### src/rtl/liu_mult_pkg.sv
// Shared definitions for the Liu-style sequential approximate multiplier.
//   state_e  : controller states (IDLE, RUN, FIX, DONE)
//   prod_w() : product/row width for a given operand width (2*w)
//   cnt_w()  : partial-product counter width for a given operand width
package liu_mult_pkg;

    typedef enum logic [1:0] {
        ST_IDLE = 2'd0,
        ST_RUN  = 2'd1,
        ST_FIX  = 2'd2,
        ST_DONE = 2'd3
    } state_e;

    function automatic int unsigned prod_w(input int unsigned w);
        return 2 * w;
    endfunction

    // Never below one bit so a degenerate width still yields a legal vector.
    function automatic int unsigned cnt_w(input int unsigned w);
        return (w > 1) ? $clog2(w) : 1;
    endfunction

endpackage

### src/rtl/liu_approx_row.sv
// One row of carry-free approximate adder cells.
//   acc_i, pp_i : accumulator and partial product (W bits each)
//   s_o         : approximate sum, s_o[i] = x | g
//   e_o         : error bits,      e_o[i] = x & g
// with x = acc[i]^pp[i] and g = acc[i-1]&pp[i-1] (g = 0 at bit 0).
// acc + pp == s + e (mod 2^W); the generate out of the top bit is dropped.
module liu_approx_row #(
    parameter int unsigned W = 16
) (
    input  logic [W-1:0] acc_i,
    input  logic [W-1:0] pp_i,
    output logic [W-1:0] s_o,
    output logic [W-1:0] e_o
);

    logic [W-1:0] x;
    logic [W-1:0] g;

    always_comb begin
        x   = acc_i ^ pp_i;
        g   = {acc_i[W-2:0] & pp_i[W-2:0], 1'b0};
        s_o = x | g;
        e_o = x & g;
    end

endmodule

### src/rtl/liu_seq_mult_ctrl.sv
// Sequential controller for the Liu-style approximate multiplier.
// One partial product per cycle is folded into the accumulator through a
// shared liu_approx_row; the per-bit error vector is summed exactly.
//   clk, rst            : clock, synchronous active-high reset
//   in_valid/in_ready   : operand handshake (in_ready high only in IDLE)
//   in_a, in_b          : multiplicand, multiplier (WIDTH bits)
//   out_valid/out_ready : result handshake
//   out_prod            : product (approximate, or exact with recovery)
//   out_err             : accumulated error vector
// Macro ERR_RECOVERY_EN: adds the FIX state, out_prod = acc + err (exact).
module liu_seq_mult_ctrl
    import liu_mult_pkg::*;
#(
    parameter int unsigned WIDTH = 8
) (
    input  logic                        clk,
    input  logic                        rst,
    input  logic                        in_valid,
    output logic                        in_ready,
    input  logic [WIDTH-1:0]            in_a,
    input  logic [WIDTH-1:0]            in_b,
    output logic                        out_valid,
    input  logic                        out_ready,
    output logic [prod_w(WIDTH)-1:0]    out_prod,
    output logic [prod_w(WIDTH)-1:0]    out_err
);

    localparam int unsigned PW = prod_w(WIDTH);
    localparam int unsigned CW = cnt_w(WIDTH);

    state_e          state_q, state_d;
    logic [WIDTH-1:0] a_q, a_d;
    logic [WIDTH-1:0] b_q, b_d;
    logic [PW-1:0]   acc_q, acc_d;
    logic [PW-1:0]   err_q, err_d;
    logic [CW-1:0]   cnt_q, cnt_d;
    logic [PW-1:0]   prod_q, prod_d;
    logic [PW-1:0]   oerr_q, oerr_d;
    logic            in_ready_q, in_ready_d;
    logic            out_valid_q, out_valid_d;

    logic [PW-1:0]   pp;
    logic [PW-1:0]   row_s;
    logic [PW-1:0]   row_e;

    liu_approx_row #(.W(PW)) u_row (
        .acc_i (acc_q),
        .pp_i  (pp),
        .s_o   (row_s),
        .e_o   (row_e)
    );

    // Next-state, datapath and registered-output computation.
    always_comb begin
        state_d  = state_q;
        a_d      = a_q;
        b_d      = b_q;
        acc_d    = acc_q;
        err_d    = err_q;
        cnt_d    = cnt_q;
        prod_d   = prod_q;
        oerr_d   = oerr_q;

        pp = b_q[cnt_q] ? (PW'(a_q) << cnt_q) : '0;

        case (state_q)
            ST_IDLE: begin
                if (in_valid) begin
                    a_d     = in_a;
                    b_d     = in_b;
                    acc_d   = '0;
                    err_d   = '0;
                    cnt_d   = '0;
                    state_d = ST_RUN;
                end
            end
            ST_RUN: begin
                acc_d = row_s;
                err_d = err_q + row_e;
                cnt_d = cnt_q + CW'(1);
                // Every multiplier bit gets its cycle, zero bits included.
                if (cnt_q == CW'(WIDTH - 1)) begin
`ifdef ERR_RECOVERY_EN
                    state_d = ST_FIX;
`else
                    prod_d  = row_s;
                    oerr_d  = err_d;
                    state_d = ST_DONE;
`endif
                end
            end
`ifdef ERR_RECOVERY_EN
            ST_FIX: begin
                // acc + err is the exact product; it cannot overflow PW bits.
                prod_d  = acc_q + err_q;
                oerr_d  = err_q;
                state_d = ST_DONE;
            end
`endif
            ST_DONE: begin
                if (out_ready) begin
                    state_d = ST_IDLE;
                end
            end
            default: begin
                state_d = ST_IDLE;
            end
        endcase

        in_ready_d  = (state_d == ST_IDLE);
        out_valid_d = (state_d == ST_DONE);
    end

    // State and output registers.
    always_ff @(posedge clk) begin
        if (rst) begin
            state_q     <= ST_IDLE;
            a_q         <= '0;
            b_q         <= '0;
            acc_q       <= '0;
            err_q       <= '0;
            cnt_q       <= '0;
            prod_q      <= '0;
            oerr_q      <= '0;
            in_ready_q  <= 1'b1;
            out_valid_q <= 1'b0;
        end else begin
            state_q     <= state_d;
            a_q         <= a_d;
            b_q         <= b_d;
            acc_q       <= acc_d;
            err_q       <= err_d;
            cnt_q       <= cnt_d;
            prod_q      <= prod_d;
            oerr_q      <= oerr_d;
            in_ready_q  <= in_ready_d;
            out_valid_q <= out_valid_d;
        end
    end

    assign in_ready  = in_ready_q;
    assign out_valid = out_valid_q;
    assign out_prod  = prod_q;
    assign out_err   = oerr_q;

endmodule
### config.mk
export PLATFORM = asap7
export DESIGN_NAME = liu_seq_mult_ctrl
export DESIGN_NICKNAME = d
export VERILOG_FILES = /design/src/rtl/liu_mult_pkg.sv /design/src/rtl/liu_approx_row.sv /design/src/rtl/liu_seq_mult_ctrl.sv
export SDC_FILE = /design/constraint.sdc
export NUM_CORES = 1
export LEC_CHECK = 0
export BUFFER_PORTS_ARGS = -buffer_cell BUFx3_ASAP7_75t_R
export CORE_ASPECT_RATIO = 1.5
export CORE_MARGIN = 2.5
export CORE_UTILIZATION = 55
export CORNER = BC
export DETAILED_ROUTE_END_ITERATION = 6
export HOLD_SLACK_MARGIN = 5.0
export PLACE_DENSITY = 0.86
export SYNTH_ARGS = -nofsm -noshare
export SYNTH_HDL_FRONTEND = slang
export SYNTH_SLANG_ARGS = --single-unit
### constraint.sdc
# times in ps, capacitances in fF
create_clock -name clk -period 1160 [get_ports clk]
set_input_delay 0 -clock clk [delete_from_list [all_inputs] [get_ports clk]]
set_output_delay 0 -clock clk [all_outputs]
set_load 3 [all_outputs]
==> flow_metrics.tcl, run 1 <==
set metrics [dict create \
    power_w 0.0002103 \
    cts-hold-fix-buffers 50 \
    dp_hpwl_mm 1.304 \
    avgSynthCellArea_um2 0.1228 \
    synth_top_area_share_pct 29.82 \
    drt.antenna.violating_nets 0 \
    die_x_um 14.98 \
    ys_warn_count 1 \
    syn2layout_area_growth_pct 12.41 \
    vias_per_cell 7.372 \
    drcViolationCount 0 \
    path_clk_slew_ps 19 \
    drive_gt1_share_pct 41.49 \
    maxCapViolations 0 \
    power.leakage_nw 61.45 \
    rsz0062_at_grt "no" \
    postCtsSetupBuffers 0 \
    htree_levels 3 \
    vdd_drop_max_uv 884.3 \
    fmax_ghz 2.007 \
    fp-row-count 54 \
    grt.overflow.total 0 \
    grt_usage_pct 6.976 \
    place_ws_ps 667.2 \
    synthTopCellsByArea "DFFHQNx1, OA211x2, AND2x2, NAND2x1, INVx1" \
    synth_seq_cells 84 \
    cp_slowest_stage_delay_ps 118 \
    synthCells 669 \
    num_vias 6340 \
    crit_fanout 41 \
    fin_skew_ps 3.689 \
    numCtsBuffers 9 \
    finalCritPeriodShare_pct 42.96 \
    worst_pin_slew_ps 236.5 \
    post-route-util_pct 63.74 \
    worstSetupPathType "register to register" \
    cp-end-kind "register" \
    crit_chain "NAND2x1 > OA211x2 > AND4x1 > AND2x2 > NAND2x1 > OR2x2 > FAx1 > INVx1 > MAJx2 > OAI21x1 > AO31x2 > AO32x1 > AO32x1 > XOR2x2 > AO22x1" \
    synth_fp_nets 690 \
    layout_common_cells "INVx1, DFFHQNx1, BUFx3" \
    setup_violations 0 \
    seqCellArea_um2 24.49 \
    status "finished clean" \
    mostFrequentLayoutCell "INVx1" \
    clock-root-buffer "BUFx4" \
    hp-class "input port to register" \
    netlist_area_um2 82.14 \
    io_pins 54 \
    cts_sinks 84 \
    async_flop_share_pct 0 \
    drt_iter0_drc 100 \
    fin_nets 771 \
    place_congestion 0.5547 \
    fin_tns_setup_ps 0 \
    cp.required_ps 1199 \
    cts_tree "done" \
    hold_viol_final 0 \
    synthFlopType "DFFHQNx1" \
    worst_ep_arrival_time_ps 537 \
    clock_latency_ps 49 \
    fin_crit_ps 498.3 \
    fin_ws_ps 661.7 \
    dr.pass1.iters 4 \
    synth_top_cell_by_area "DFFHQNx1" \
    initial_core_util_pct 56.70 \
    grt_pass1_wl_mm 2.834 \
    slew_violations 0 \
    startpoint_type "register" \
    synth.yosys.seq_area_share_pct 29.82 \
    finalWirelength_mm 1.787 \
    port_buffers 52 \
    die-area_um2 299.1 \
    numPlacedInstances 795 \
    post_drt_wl_per_cell_um 2.078 \
    clk_path_buf_depth 2 \
    grt_max_degree 57 \
    grt_pass1_vias 5952 \
    fin_cells 860 \
    slew-limit-headroom_pct 26.08 \
    multi_input_area_um2 51.09 \
    critPathSlowestCell "DFFHQNx1" \
    n_antenna_cell 0 \
    cts_resized 0 \
    yosysUniqueCellTypes 40 \
    p_per_area_mw_per_mm2 2278 \
    die_h_um 19.97 \
    nFillCells 743 \
    core_area_um2 144.9 \
]
[critical path: cells and delay by family (launching register included)]
kind                       cells  cell delay [ps]
xor gates and xnor gates       1               35
and+or+nand+nor                5              117
DFF                            1              118
AOI/OAI and AO/OA              6              143
buffers and inverters          1               12
adders and majority gates      2               47
[per-layer routing]
metal | part of all wire (%) | routed length, um | global-route usage (%) | up-vias
M6 | 0 | 0 | 0 | 0
M2 | 34 | 604 | 13.58 | 3462
M7 | 0 | 0 | 0 | -
M5 | 1.8 | 32 | 1.314 | 0
M1 | - | - | - | 2499
M3 | 56 | 1003 | 16.18 | 339
M4 | 8.2 | 147 | 2.185 | 40
[state kept, by name, indices dropped and copies added, names as in the netlist]
register	cells
b_q	8
acc_q	16
out_err	15
in_ready	1
cnt_q	3
out_prod	16
a_q	8
state_q	2
err_q	15
[power by group]
part | internal (W) | switching, W
Sequential | 0.000111 | 0.00000391
Combinational | 0.0000163 | 0.0000187
Clock | 0.0000236 | 0.0000363
Total | 0.000151 | 0.0000589
[layout make-up]
class,count,share of cell area [%]
Clock inverter,2,0.1579
Inverter,87,4.153
Sequential cell,84,26.53
Tap cell,108,3.411
Clock buffer,11,1.247
Timing Repair Buffer,105,9.127
Multi-Input combinational cell,462,55.33
Tie cell,1,0.04737
[synthesized netlist by cell type (3+ instances only)]
cell type	number
INVx1	86
DFFHQNx1	84
AND2x2	52
OA211x2	51
NAND2x1	44
OR3x1	37
NOR2x1	32
BUFx2	31
AO21x1	30
OA21x2	27
OAI21x1	18
OR2x2	18
XNOR2x2	18
OAI22x1	16
AND3x1	15
AO32x1	14
AOI21x1	13
AND4x1	12
AOI211x1	12
AO211x2	9
AO221x1	8
XOR2x2	8
AOI22x1	5
MAJx2	5
AO22x1	3
OR4x1	3
[cell families (layout without fill, tap and decap cells)]
logic type      after synthesis  count (layout)  synth area share (%)
buf+inv                     122             205                 7.934
simple gates                218             218                 23.82
fa+ha+maj                     6               6                 1.047
flops                        84              84                 29.82
compound gates              212             212                 32.25
other cells                   1               1               0.05325
xor+xnor                     26              26                 5.076
[final timing paths]
kind / start / end / slack (ps) / cells after the start
max: cnt_q[1]$_SDFFE_PP0P_ / out_err[11]$_SDFFE_PP0P_ / 662 / 15
min: in_a[4] / a_q[4]$_SDFFE_PP0P_ / 7 / 5
max reg2reg: cnt_q[1]$_SDFFE_PP0P_ / out_err[11]$_SDFFE_PP0P_ / 662 / 15
min reg2reg: out_prod[15]$_SDFFE_PP0P_ / out_prod[15]$_SDFFE_PP0P_ / 41 / 1
[per-stage QoR]
step	hold WS, ps	cell area [um^2]
after global routing	5.131	92.34
after detailed placement	21.70	87.25
after CTS	5.121	92.19
after global placement	21.60	87.25
final	6.816	92.34
after floorplan	11.08	82.14
Power figures use the tool's default switching activity.
==> run 2: changes to the inputs <==
Clock period 1160 ps to 519 ps, I/O delays scaled along.
==> run 2 against run 1 <==
  * Sequential share of layout area down 0.24 points
  * Register-to-register slack worse by 580 ps
  * Fmax up 13%
  * First-iteration DRC count up 11%
  * Design area up 0.90%
  * Clock skew down 0.86 ps
  * Critical path depth unchanged
  * Largest cell class unchanged
  * Setup slack worse by 580 ps
  * Power up 140%
  * Cell count up 0.81%
==> flow_metrics.tcl, run 2 (synthesized netlist as in run 1, its figures left out) <==
set metrics [dict create \
    port_buffers 52 \
    post-route-util_pct 64.31 \
    nFillCells 704 \
    die_h_um 19.97 \
    multi_input_area_um2 51.09 \
    critPathSlowestCell "DFFHQNx1" \
    drt.antenna.violating_nets 0 \
    startpoint_type "register" \
    fp-row-count 54 \
    cp-end-kind "register" \
    syn2layout_area_growth_pct 13.42 \
    cp_slowest_stage_delay_ps 59 \
    clock_latency_ps 48 \
    die_x_um 14.98 \
    dr.pass1.iters 4 \
    fin_tns_setup_ps 0 \
    grt.overflow.total 0 \
    dr_wl_m3_um 985 \
    grt_pass1_wl_mm 2.850 \
    hp-start "in_b[1]" \
    worst_pin_slew_ps 179.0 \
    slew_violations 0 \
    fin_nets 775 \
    crit_family "compound AO/OA/AOI/OAI gates" \
    power.leakage_nw 62.50 \
    grt_max_degree 57 \
    place_area_um2 87.77 \
    vias_per_cell 7.382 \
    wl_m2_um 596 \
    mostFrequentLayoutCell "INVx1" \
    htree_levels 3 \
    num_vias 6400 \
    numCtsBuffers 9 \
    core_area_um2 144.9 \
    io_pins 54 \
    die-area_um2 299.1 \
    slew-limit-headroom_pct 44.07 \
    dp_hpwl_mm 1.314 \
    setup_violations 0 \
    fmax_ghz 2.276 \
    clock-root-buffer "BUFx4" \
    clk_path_buf_depth 2 \
    grt_pass1_vias 5913 \
    fin_crit_ps 439.4 \
    cp.required_ps 559 \
    vdd_drop_max_uv 2173 \
    crit-reg2reg-launch "cnt_q[0]$_SDFFE_PP0P_" \
    hold_depth 5 \
    p_per_area_mw_per_mm2 5329 \
    drt_iter0_drc 111 \
    power_w 0.0004965 \
    crit_top_cell "AO32x1" \
    path_clk_slew_ps 19 \
    rrSetupSlack_ps 80 \
    cts_sinks 84 \
    post_drt_wl_per_cell_um 2.067 \
    grt_usage_pct 7.010 \
    worstSetupPathType "register to register" \
    initial_core_util_pct 56.70 \
    postLayoutCellArea_um2 93.17 \
    crit_fanout 13 \
    hold_end "b_q[1]$_SDFFE_PP0P_" \
    n_antenna_cell 0 \
    r2r_cells 15 \
    worst_ep_arrival_time_ps 479 \
    drcViolationCount 0 \
    place_congestion 0.5616 \
    status "finished clean" \
    seqCellArea_um2 24.49 \
    r2r_end "err_q[11]$_SDFFE_PP0P_" \
    routed-wl-m4_um 172 \
    maxCapViolations 0 \
    finalCritPeriodShare_pct 84.66 \
    hp-class "input port to register" \
    layout_common_cells "INVx1, DFFHQNx1, BUFx3" \
    crit_buf_inv 2 \
    hold_viol_final 0 \
    rsz0062_at_grt "no" \
    crit_chain "INVx1 > AO211x2 > AO21x1 > OR2x2 > NAND2x1 > OR3x1 > FAx1 > INVx1 > MAJx2 > OAI21x1 > AO31x2 > AO32x1 > AO32x1 > XOR2x2 > AO32x1" \
    top_layer_used "M5" \
    drive_gt1_share_pct 42.03 \
    cts_tree "done" \
    finalWirelength_mm 1.792 \
    fin_skew_ps 2.832 \
]
[run 2: final cells by class]
type / count / share of cell area (%)
multi-input combinational: 462 / 54.84
sequential: 84 / 26.29
timing repair buffer: 109 / 9.452
inverter: 87 / 4.116
tap: 108 / 3.380
clock buffer: 14 / 1.690
clock inverter: 2 / 0.1878
tie: 1 / 0.04695
[run 2: worst reg2reg max path, delay by kind of cell (launching register included)]
family / cells / stage delay [ps]
compound gates: 7 / 171
xor+xnor: 1 / 37
fa+ha+maj: 2 / 47
buf+inv: 2 / 62
flops: 1 / 59
simple gates: 3 / 56
[run 2: worst max-delay path by stage]
stage	startpoint	end	cells past startpoint
final	cnt_q[0]$_SDFFE_PP0P_	err_q[11]$_SDFFE_PP0P_	15
after floorplan	cnt_q[1]$_SDFFE_PP0P_	err_q[11]$_SDFFE_PP0P_	17
after global placement	cnt_q[0]$_SDFFE_PP0P_	err_q[11]$_SDFFE_PP0P_	15
after global routing	cnt_q[0]$_SDFFE_PP0P_	out_err[11]$_SDFFE_PP0P_	15
after CTS	cnt_q[0]$_SDFFE_PP0P_	out_err[11]$_SDFFE_PP0P_	15
after detailed placement	cnt_q[0]$_SDFFE_PP0P_	err_q[11]$_SDFFE_PP0P_	15
[run 2: power breakdown]
group	internal (W)	switching, W	total [W]
Clock	0.0000733	0.0000874	0.000161
Sequential	0.000249	0.00000710	0.000256
Combinational	0.0000362	0.0000435	0.0000798
Total	0.000358	0.000138	0.000496
[run 2: layer usage]
layer,track usage [%],up-vias
M1,-,2510
M2,13.71,3451
M3,16.33,396
M4,1.925,43
M5,1.431,0
M6,0,0
M7,0,-
[run 2: through the flow]
stage / worst slack, ps / instances / hold slack, ps
2_1_floorplan: 131.9 / 669 / 11.08
3_5_place_dp: 82.43 / 801 / 21.78
5_1_grt: 67.81 / 867 / 5.129
6_report: 79.60 / 867 / 6.849
3_3_place_gp: 91.08 / 801 / 21.61
4_1_cts: 84.15 / 866 / 5.013
[run 2: repair_timing]
| action | CTS | global route |
|---|---|---|
| hold endpoints to repair | 42 | 1 |
| resized for setup | 0 | 0 |
| hold buffers | 49 | 1 |
| setup buffers | 0 | 0 |
